--- src/rtl/hazard_scoreboard.sv ---
// Pending-write scoreboard: one saturating up/down counter per architectural register, x0 never tracked.
// stall/issue_accept are combinational from current counters; busy_vec/err_underflow follow events by one edge.
module hazard_scoreboard #(
   parameter  int NREG      = 32,
   parameter  int CNT_W     = 2,
   parameter  int WB_BYPASS = 1,
   localparam int IDX_W     = $clog2(NREG)
) (
   input  logic             clk,
   input  logic             rst_n,
   input  logic             issue_valid,
   input  logic             issue_rd_wr,
   input  logic [IDX_W-1:0] issue_rd_idx,
   input  logic             rs1_used,
   input  logic [IDX_W-1:0] rs1_idx,
   input  logic             rs2_used,
   input  logic [IDX_W-1:0] rs2_idx,
   input  logic             wb_valid,
   input  logic [IDX_W-1:0] wb_rd_idx,
   input  logic             kill_valid,
   input  logic [IDX_W-1:0] kill_rd_idx,
   output logic             stall,
   output logic             issue_accept,
   output logic [NREG-1:0]  busy_vec,
   output logic             err_underflow
);

   logic [NREG-1:0][CNT_W-1:0] cnt;
   logic [NREG-1:0][CNT_W-1:0] cnt_nxt;
   logic [NREG-1:0]            busy_nxt;
   logic [NREG-1:0]            uf_vec;
   logic [CNT_W:0]             up;
   logic [1:0]                 dn;

   logic [CNT_W-1:0] cnt_rs1, cnt_rs2, cnt_rd;
   logic             byp_rs1, byp_rs2;
   logic             hz_rs1, hz_rs2, hz_struct;

   assign cnt_rs1 = cnt[rs1_idx];
   assign cnt_rs2 = cnt[rs2_idx];
   assign cnt_rd  = cnt[issue_rd_idx];

   // A same-cycle WB only clears the hazard when it retires the last pending write.
   assign byp_rs1 = (WB_BYPASS != 0) && wb_valid && (wb_rd_idx == rs1_idx)
                    && (cnt_rs1 == CNT_W'(1));
   assign byp_rs2 = (WB_BYPASS != 0) && wb_valid && (wb_rd_idx == rs2_idx)
                    && (cnt_rs2 == CNT_W'(1));

   assign hz_rs1    = rs1_used && (rs1_idx != '0) && (cnt_rs1 != '0) && !byp_rs1;
   assign hz_rs2    = rs2_used && (rs2_idx != '0) && (cnt_rs2 != '0) && !byp_rs2;
   assign hz_struct = issue_rd_wr && (issue_rd_idx != '0) && (cnt_rd == '1);

   assign stall        = issue_valid && (hz_rs1 || hz_rs2 || hz_struct);
   assign issue_accept = issue_valid && !stall;

   // Index 0 is skipped entirely, so x0 never counts, never goes busy and never underflows.
   always_comb begin
      cnt_nxt  = '0;
      busy_nxt = '0;
      uf_vec   = '0;
      up       = '0;
      dn       = '0;
      for (int i = 1; i < NREG; i++) begin
         up = {1'b0, cnt[i]}
              + (CNT_W+1)'(issue_accept && issue_rd_wr && (issue_rd_idx == IDX_W'(i)));
         dn = 2'(wb_valid && (wb_rd_idx == IDX_W'(i)))
              + 2'(kill_valid && (kill_rd_idx == IDX_W'(i)));
         if (up < (CNT_W+1)'(dn)) begin
            uf_vec[i] = 1'b1;
         end else begin
            cnt_nxt[i] = CNT_W'(up - (CNT_W+1)'(dn));
         end
         busy_nxt[i] = (cnt_nxt[i] != '0);
      end
   end

   always_ff @(posedge clk or negedge rst_n) begin
      if (!rst_n) begin
         cnt           <= '0;
         busy_vec      <= '0;
         err_underflow <= 1'b0;
      end else begin
         cnt           <= cnt_nxt;
         busy_vec      <= busy_nxt;
         err_underflow <= err_underflow || (|uf_vec);
      end
   end

endmodule

--- config.mk ---
export PLATFORM = ihp-sg13g2
export DESIGN_NAME = hazard_scoreboard
export DESIGN_NICKNAME = d
export VERILOG_FILES = /design/src/rtl/hazard_scoreboard.sv
export SDC_FILE = /design/constraint.sdc
export NUM_CORES = 1
export LEC_CHECK = 0
export ABC_AREA = 1
export ABC_CLOCK_PERIOD_IN_PS = 2500
export BUFFER_PORTS_ARGS = -buffer_cell sg13g2_buf_2
export CAP_MARGIN = 10
export CORE_MARGIN = 18
export CORE_UTILIZATION = 30
export DETAILED_ROUTE_END_ITERATION = 7
export PLACE_DENSITY_LB_ADDON = 0.3
export SLEW_MARGIN = 15
export SYNTH_ARGS = -nofsm -noshare
export SYNTH_HDL_FRONTEND = slang
export SYNTH_SLANG_ARGS = --single-unit
--- constraint.sdc ---
create_clock -name clk -period 2.5 [get_ports clk]
set_input_delay 0.125 -clock clk [delete_from_list [all_inputs] [get_ports clk]]
set_output_delay 0.125 -clock clk [all_outputs]
set_load 0.02 [all_outputs]
==> run summary, run 1 <==
status - finished with violations
failing checks - max-fanout violations
yosys warns - 1
endpoint type of the worst setup path - flop
H-tree Lvls - 4
routed length on Metal3 - 21.8 mm
Worst VDD drop - 6.90 mV
die width - 262 microns
clock buffer depth - 2
sequential fraction of the synthesis area - 29.9%
wire length of the first global-routing pass - 65.1 mm
CTS buffer count - 17
fin crit period - 2.37 ns
initial antenna violation count - 0
slowest cell delay on critical path - 0.21 ns
CP Cell Sequence - inv_1 > a21oi_1 > o21ai_1 > nand2_1 > nand2_1 > nand3_1 > nor2_2 > a21oi_1 > nand2b_2 > nand3_1 > nor3_2 > buf_8 > buf_1 > nand3_1 > nand2_1 > nand2b_1 > nand2_1 > nand2_1 > nand2_2 > nor2_2 > nand2_1 > nor2_1 > nand2_2
CTS Sinks - 94
Tap Cells - 0
CTS tree - built
critical path class - flop to flop
r2r worst-path depth - 23
Layout Nets - 1451
Slew HR - 81.4%
Max FO, Critical Path - 7
Post-route DRC - 0
post-synthesis cell area - 15400 sq um
total power - 6.75 mW
Final HPWL DP - 37.2 mm
Clk pin slew, worst setup/hold paths - 0.03 ns
leading cell type in the layout, fill and taps excluded - nand2_1
max_cap viols - 0
Metal4 routed WL - 2.55 mm
Metal2 Wirelength - 20.5 mm
top_reg_cell synth - dfrbpq_1
core region area - 50400 sq um
Area Overhead vs Synth - 9.49%
Pins Over Slew Limit - 0
average size of a mapped cell - 12.1 sq um
pins over their fanout limit - 1
post-synth cell types - 34
FF-to-FF setup slack - 0.13 ns
Startpoint Class - flop
# IOs - 68
cts hold-fix bufs - 0
post-route clock period utilization - 94.8%
gr usage total - 8.62%
hold slack - 0.0767 ns
FF-to-FF End - err_underflow
RePlAce Congestion - 0.575
Clk Latency, worst-skew pair - 0.32 ns
crit-path most repeated cell - nand2_1
worst path buffer plus inverter count - 3
Final Skew - 0.0217 ns
kind of cell adding the most delay to the critical path - simple AND/OR/NAND/NOR gates
Via-to-Cell Ratio - 6.22
Power Dens Cells - 401 nW/um^2
Required @ worst endpoint - 2.70 ns
Leak Pwr - 2160 nW
share of post-route cells with drive strength above 1 - 17.9%
initial DRC count - 600
RSZ-0062 raised after global routing - false
Crit path arrival time - 2.57 ns
worst slew pin tran - 0.466 ns
worst min path class - input pin to asynchronous set/reset pin
routed wire length - 45.1 mm
Antenna diodes - 0
IO buf count - 66
Routed WL per cell - 31.8 microns
Fin. Hold Viols - 0
Antenna Nets Post-Route - 0
pin count of the biggest net entering global routing - 17
most frequent cells in the layout - nand2_1 (276), nor2_1 (128), nand3_1 (122)
clk root buf - buf_8
via count - 8826
Final Setup Violations - 0
worst r2r src - cnt[39]
syn_nets - 1300
GR Overflow Total - 0
1st-pass router iterations - 4
FP Rows - 59
Die Ht - 262 microns
register bit total from synthesis - 94
number of global-route vias before repair - 8696
CP max stage cell - dfrbpq_1
die area - 68900 sq um
fillers - 3463
Starting Density - 30.5%
Mapped Cells - 1267
fmax - 422 MHz
## stage by stage
step                      TNS [ns]  utilization [%]  setup slack (ns)  instance area, sq um  cells
after CTS                        0             33.3             0.116                 16800   1413
after global placement     -0.0506             31.8           -0.0506                 16000   1394
final                            0             33.4             0.131                 16800   1418
after global routing             0             33.4           0.00173                 16800   1418
after detailed placement   -0.0758             31.8           -0.0758                 16000   1394
after floorplan                  0                -             0.552                 15400   1267
## cell usage after synthesis, types with 8 or more instances
library cell | instances | area (sq um)
or2_1 | 25 | 227
xor2_1 | 12 | 174
buf_1 | 9 | 65.3
nand2b_2 | 9 | 131
buf_8 | 21 | 495
inv_1 | 105 | 572
dfrbpq_1 | 94 | 4600
nor2b_1 | 29 | 263
a22oi_1 | 28 | 304
nand3_1 | 122 | 1110
nand4_1 | 23 | 250
nand2b_1 | 40 | 363
nand2_2 | 64 | 697
nor2_2 | 29 | 316
and2_1 | 26 | 236
a21oi_2 | 8 | 116
a21oi_1 | 37 | 336
a21o_1 | 24 | 305
nor2_1 | 128 | 929
xnor2_1 | 28 | 406
nor3_1 | 50 | 454
o21ai_1 | 36 | 327
nand2_1 | 276 | 2000
## flip-flops by register name, indices dropped and copies added, names as in the netlist
| name | flops |
|---|---|
| busy_vec | 31 |
| err_underflow | 1 |
| cnt | 62 |
## layout make-up
type                            instances  area [sq um]  share of cell area, %
Clock buffer                           17           749                   4.45
Clock inverter                          2          10.9                 0.0646
Inverter                              122           780                   4.63
Multi-Input combinational cell       1003          9080                   53.9
Sequential cell                        94          4610                   27.3
Tie cell                                1          7.26                 0.0431
Timing Repair Buffer                  179          1610                   9.58
## worst max path at each step
stage	end	start	slack [ns]	cells after the start
after floorplan	err_underflow	issue_rd_idx[0]	0.55	26
after global placement	err_underflow	issue_rd_idx[0]	-0.05	25
after detailed placement	err_underflow	issue_rd_idx[0]	-0.08	25
after CTS	err_underflow	cnt[47]	0.12	22
after global routing	err_underflow	cnt[24]	0.002	20
final	err_underflow	cnt[39]	0.13	23
## timing repair
| item | in CTS | in global routing |
|---|---|---|
| gates resized for setup | 0 | 15 |
| endpoints found under the setup margin | 0 | 1 |
| setup buffers | 0 | 5 |
## where the power goes
group          switching [mW]  total, mW  internal (mW)
registers               0.453       3.31           2.85
clock network           0.496       1.46          0.962
logic                    1.22       1.98          0.762
total                    2.17       6.75           4.58
## logic make-up after synthesis
| kind of cell | count (synthesis) | share of synthesized area, % |
|---|---|---|
| compound gates | 134 | 9.11 |
| xor+xnor | 40 | 3.77 |
| buf+inv | 169 | 11.0 |
| flops | 94 | 29.9 |
| other cells | 1 | 0.0472 |
| simple gates | 829 | 46.1 |
## per-layer routing
metal	part of all wire, %	vias to the layer above	track usage (%)
Metal2	45	4014	19.0
Metal3	48	349	15.2
Metal5	0.72	-	0.170
Metal1	-	4441	-
Metal4	5.6	22	0.382
Power figures use the tool's default switching activity.
==> run 2: changes to the inputs <==
==> constraint.sdc (replaced) <==
create_clock -name clk -period 2.5 [get_ports clk]
set_input_delay 0.75 -clock clk [delete_from_list [all_inputs] [get_ports clk]]
set_output_delay 0.75 -clock clk [all_outputs]
set_load 0.02 [all_outputs]
==> run 2 against run 1 <==
  * The run ends with max-fanout violations, negative setup slack unresolved
  * Wire length rose by 7.2%
  * Setup slack got worse by 0.38 ns
  * Hold slack improved by 0.44 ns
  * First-iteration DRC count rose by 13%
  * Global-route usage rose by 0.52 points
  * Power rose by 5.7%
  * Die area did not move
  * Register-to-register slack got worse by 0.02 ns
  * Largest power group unchanged
==> run summary, run 2 (synthesized netlist as in run 1, its figures left out) <==
clock buffer depth - 2
CTS Sinks - 94
# IOs - 68
total negative setup slack - -3.12 ns
die area - 68900 sq um
Final Skew - 0.00771 ns
critical path class - input pin to output port
leading cell type in the layout, fill and taps excluded - buf_1
Leak Pwr - 1990 nW
Required @ worst endpoint - 1.75 ns
H-tree Lvls - 4
Clk pin slew, worst setup/hold paths - 0.03 ns
Antenna diodes - 0
crit-path most repeated cell - nand2_2
FP Rows - 59
gr usage total - 9.14%
fmax - 364 MHz
die width - 262 microns
Starting Density - 30.5%
Power Dens Cells - 352 nW/um^2
wire length of the first global-routing pass - 69.9 mm
CTS buffer count - 17
routed wire length - 48.4 mm
Final HPWL DP - 39.3 mm
core region area - 50400 sq um
failing checks - max-fanout violations, negative setup slack
fillers - 3320
Max FO, Critical Path - 6
Area Overhead vs Synth - 31.8%
initial antenna violation count - 0
Fin. Hold Viols - 0
pin count of the biggest net entering global routing - 17
Crit path arrival time - 1.99 ns
P_int - 4.88 mW
Clock power frac - 20.2%
CTS tree - built
Final WS setup - -0.245 ns
max reg flops - 62
CP Cell Sequence - buf_2 > buf_8 > inv_4 > buf_1 > nor3_1 > nand2_1 > nand3_1 > nand2_1 > nand2_2 > buf_1 > nand2_2 > nand2_2 > nor2_2 > nor3_2 > buf_8 > buf_16
Startpoint Class - input pin
status - finished with violations
Final Setup Violations - 44
RePlAce Congestion - 0.551
Flop pwr share - 45.6%
Slew HR - 87.6%
Clk Latency, worst-skew pair - 0.31 ns
share of post-route cells with drive strength above 1 - 25.7%
Net Sw Power - 2.25 mW
hold slack - 0.516 ns
slowest cell delay on critical path - 0.14 ns
IO buf count - 66
total power - 7.13 mW
max_cap viols - 0
Tap Cells - 0
Largest Register - cnt
Post-route DRC - 0
pins over their fanout limit - 1
GR Overflow Total - 0
fin crit period - 2.74 ns
via count - 9912
CP max stage cell - nor3_2
RSZ-0062 raised after global routing - true
Worst VDD drop - 12.1 mV
worst path buffer plus inverter count - 7
initial DRC count - 678
Via-to-Cell Ratio - 5.81
Routed WL per cell - 28.4 microns
Placed Area - 17900 sq um
worst slew pin tran - 0.312 ns
endpoint type of the worst setup path - output port
design area - 20300 sq um
Switching Share - 31.6%
Pins Over Slew Limit - 0
most frequent cells in the layout - buf_1 (296), nand2_1 (208), nand2_2 (132)
1st-pass router iterations - 5
Comb pwr share - 34.2%
worst min path class - flop to flop
post-route clock period utilization - 110%
clk root buf - buf_8
Layout Nets - 1739
kind of cell adding the most delay to the critical path - simple AND/OR/NAND/NOR gates
Antenna Nets Post-Route - 0
number of global-route vias before repair - 9690
Die Ht - 262 microns
Regs by FF count - cnt (62), busy_vec (31), err_underflow (1)
run 2: cell types whose count changed in the layout (fill, tap and decap cells not counted), sizes merged:
cell  before  now
buf      196  484
run 2: stage by stage:
step	util [%]	setup WS, ns	cells
5_1_grt	40.2	-0.338	1706
3_5_place_dp	35.6	-0.743	1623
2_1_floorplan	-	-0.0670	1267
4_1_cts	38.6	-0.219	1674
3_3_place_gp	35.6	-0.709	1623
6_report	40.2	-0.245	1706
run 2: area by class of cell:
| cell class | count | area, sq um | area share, % |
|---|---|---|---|
| clock buffers | 17 | 749 | 3.69 |
| flip-flops and latches | 94 | 4600 | 22.7 |
| tie cells | 1 | 7.26 | 0.0358 |
| clock inverters | 2 | 10.9 | 0.0537 |
| multi-input cells | 1003 | 9510 | 46.9 |
| repair buffers | 467 | 4620 | 22.8 |
| inverters | 122 | 778 | 3.84 |
run 2: power by group through the flow:
stage	sequential, mW	combinational (mW)	clock [mW]
CTS	3.25	2.28	1.47
finish	3.25	2.44	1.44
floorplan	3.19	1.26	0
detailed placement	3.26	2.19	0
global route	3.31	2.69	1.53
global placement	3.27	2.16	0
run 2: worst reg2reg max path: cells and delay by family (launching register included):
family	cells	stage delay, ns
flops	1	0.22
buf+inv	4	0.43
simple gates	20	1.63
run 2: repair_timing:
action,4_1_cts,5_1_grt
hold buffers,0,0
setup endpoints to repair,83,87
gates resized for setup,73,135
pin swaps,38,60
setup buffers,35,48
run 2: final timing paths:
path / start / endpoint / slack, ns / depth (start not counted)
worst max-delay path: rs1_idx[2] / issue_accept / -0.24 / 16
worst min-delay path: cnt[35] / cnt[35] / 0.52 / 4
worst max register to register: cnt[19] / err_underflow / 0.11 / 24
worst min register to register: cnt[35] / cnt[35] / 0.52 / 4
max in group asynchronous: rst_n / cnt[54] / 1.22 / 3
min in group asynchronous: rst_n / busy_vec[6] / 0.92 / 2
run 2: per-layer routing:
layer / wire [microns] / part of all wire, % / global-route usage (%)
Metal2: 22200 / 46 / 20.7
Metal3: 22500 / 47 / 15.7
Metal4: 3470 / 7.2 / 0.677
Metal5: 157 / 0.32 / 0
==> run 3: changes to the inputs <==
--- a/config.mk
+++ b/config.mk
@@ -5,8 +5,6 @@
 export SDC_FILE = /design/constraint.sdc
 export NUM_CORES = 1
 export LEC_CHECK = 0
-export ABC_AREA = 1
-export ABC_CLOCK_PERIOD_IN_PS = 2500
 export BUFFER_PORTS_ARGS = -buffer_cell sg13g2_buf_2
 export CAP_MARGIN = 10
 export CORE_MARGIN = 18
==> run 3 against run 2 <==
  * Largest cell class unchanged
  * Global-route usage is 0.074 points higher
  * Sequential power fell by 14%
  * Power shrank 15%
  * Utilization decreased by 1.7 points
  * Critical path depth grew 3
  * Setup slack worse by 0.14 ns
  * First-iteration DRC count up 17%
  * The flow still finishes with violations (max-fanout violations, negative setup slack)
  * Synthesized area up 7.3%
  * Combinational power shrank 26%
  * Die area rose by 6.3%
==> run summary, run 3 <==
Max FO, Critical Path - 8
Final Skew - 0.00732 ns
CP Cell Sequence - buf_16 > buf_16 > buf_16 > mux2_1 > mux4_1 > buf_1 > o21ai_1 > a221oi_1 > nor2_2 > buf_2 > buf_8 > buf_16 > nand4_1 > nand4_1 > nand4_1 > buf_4 > a221oi_1 > buf_2 > nand4_1
Yosys top cell area share - 27.9%
pin count of the biggest net entering global routing - 17
Synth area leaders - dfrbpq_1 (28%), mux4_1 (6.2%), nor2_1 (6.2%), xnor2_1 (5.4%), mux2_1 (4.8%)
post-route insts no fill - 1616
Required @ worst endpoint - 2.67 ns
core region area - 54000 sq um
Regs by FF count - cnt (62), busy_vec (31), err_underflow (1)
CP max stage cell - nand4_1
syn_nets - 1252
Starting Density - 30.6%
routed wire length - 51.6 mm
Antenna Nets Post-Route - 0
post-route clock period utilization - 115%
number of global-route vias before repair - 10.2k
endpoint type of the worst setup path - flop
pins over their fanout limit - 1
Clk Latency, worst-skew pair - 0.31 ns
Clk pin slew, worst setup/hold paths - 0.03 ns
Final HPWL DP - 43.0 mm
die width - 271 microns
Crit path arrival time - 3.05 ns
GR Overflow Total - 0
worst slew pin tran - 0.399 ns
Fin. Hold Viols - 0
gr usage total - 9.21%
CTS tree - built
RePlAce Congestion - 0.546
post-synthesis cell area - 16500 sq um
Antenna diodes - 0
die area - 73200 sq um
H-tree Lvls - 4
wire length of the first global-routing pass - 75.2 mm
clock buffer depth - 2
max_cap viols - 0
Post-synth top cells - nor2_1 (141), dfrbpq_1 (94), nand2_1 (93)
fmax - 347 MHz
failing checks - max-fanout violations, negative setup slack
FP Rows - 61
critical path class - input pin to flop
fin crit period - 2.88 ns
Pins Over Slew Limit - 0
via count - 10.3k
kind of cell adding the most delay to the critical path - buffers and inverters
Mapped Cells - 1219
worst path buffer plus inverter count - 9
max reg flops - 62
Slew HR - 84.1%
Tap Cells - 0
Via-to-Cell Ratio - 6.40
yosys warns - 1
Synth area leader - dfrbpq_1
Worst VDD drop - 3.61 mV
Largest Register - cnt
IO buf count - 66
Startpoint Class - input pin
Power Dens Cells - 292 nW/um^2
initial DRC count - 791
clk root buf - buf_8
most frequent cells in the layout - buf_1 (335), nor2_1 (136), buf_2 (132)
status - finished with violations
CTS buffer count - 17
RSZ-0062 raised after global routing - true
share of post-route cells with drive strength above 1 - 14.7%
register bit total from synthesis - 94
Final Setup Violations - 74
Post-route DRC - 0
post-synth cell types - 35
Layout Nets - 1649
slowest cell delay on critical path - 0.26 ns
Final Util - 38.6%
Final WS setup - -0.381 ns
average size of a mapped cell - 13.5 sq um
cts hold-fix bufs - 0
Leak Pwr - 2170 nW
leading cell type in the layout, fill and taps excluded - buf_1
Area Overhead vs Synth - 26.2%
worst min path class - flop to flop
1st-pass router iterations - 5
sequential fraction of the synthesis area - 27.9%
top_reg_cell synth - dfrbpq_1
most frequent cell after synthesis - nor2_1
Routed WL per cell - 31.9 microns
Placed Instances - 1556
initial antenna violation count - 0
CTS Sinks - 94
# IOs - 68
Die Ht - 271 microns
## run 3: per-layer routing
metal | part of all wire [%] | up-vias | wire length (microns) | global-route usage, %
Metal1 | - | 5055 | - | -
Metal2 | 46 | 4813 | 23700 | 21.3
Metal3 | 46 | 439 | 24000 | 15.4
Metal4 | 7.3 | 28 | 3780 | 0.722
Metal5 | 0.37 | - | 189 | 0
## run 3: logic make-up after synthesis
group                  Yosys count  share of synthesized area [%]
AO/OA/AOI/OAI                  162                           10.0
XOR/XNOR                        92                           8.09
buffers and inverters          188                           9.93
flip-flops                      94                           27.9
multiplexers                    71                           11.1
other                            1                         0.0440
AND/OR/NAND/NOR                611                           33.0
## run 3: power breakdown
| part | internal [mW] | switching (mW) |
|---|---|---|
| Sequential | 2.55 | 0.246 |
| Combinational | 0.867 | 0.942 |
| Clock | 0.961 | 0.502 |
## run 3: timing repair
item | 4_1_cts | 5_1_grt
setup endpoints to repair | 96 | 95
gates cloned | 0 | 0
setup buffers | 50 | 8
pin swaps | 43 | 32
resized for setup | 64 | 28
## run 3: through the flow
step / hold WS (ns) / TNS, ns / power [mW] / instance area [sq um] / worst slack [ns]
6_report: 0.390 / -7.70 / 6.07 / 20800 / -0.381
5_1_grt: 0.430 / -14.97 / 6.34 / 20800 / -0.461
4_1_cts: 0.395 / -6.25 / 6.04 / 20600 / -0.371
3_5_place_dp: 0.386 / -75.18 / 4.44 / 19100 / -1.15
3_3_place_gp: 0.372 / -38.01 / 4.43 / 19100 / -0.738
2_1_floorplan: 0.313 / -0.886 / 3.83 / 16500 / -0.323
## run 3: worst reg2reg max path: stages (launching register included)
cell and delay [ns]:
dfrbpq_1 0.28, mux2_1 0.16, mux4_1 0.21, buf_1 0.08
o21ai_1 0.09, a221oi_1 0.15, nor2_2 0.15, buf_2 0.14
buf_8 0.09, buf_16 0.07, nand4_1 0.12, nand4_1 0.14
nand4_1 0.26, buf_4 0.15, a221oi_1 0.08, buf_2 0.13
nand4_1 0.10
## run 3: final cells by class
type,instances,area [sq um]
clock inverter,2,10.9
sequential,94,4600
tie,1,7.26
fill,3515,33200
multi-input combinational,936,10500
clock buffer,17,749
timing repair buffer,515,4700
inverter,51,279
## run 3: path summary, 6_finish.rpt
path                       cells after the start       endpoint  slack [ns]        from
setup / recovery                              19  err_underflow       -0.38  rs1_idx[0]
hold / removal                                 2        cnt[39]        0.39     cnt[39]
setup reg to reg                              16  err_underflow       -0.03     cnt[27]
hold reg to reg                                2        cnt[39]        0.39     cnt[39]
max in group asynchronous                      3        cnt[12]        1.12       rst_n
min in group asynchronous                      1   busy_vec[17]        0.79       rst_n
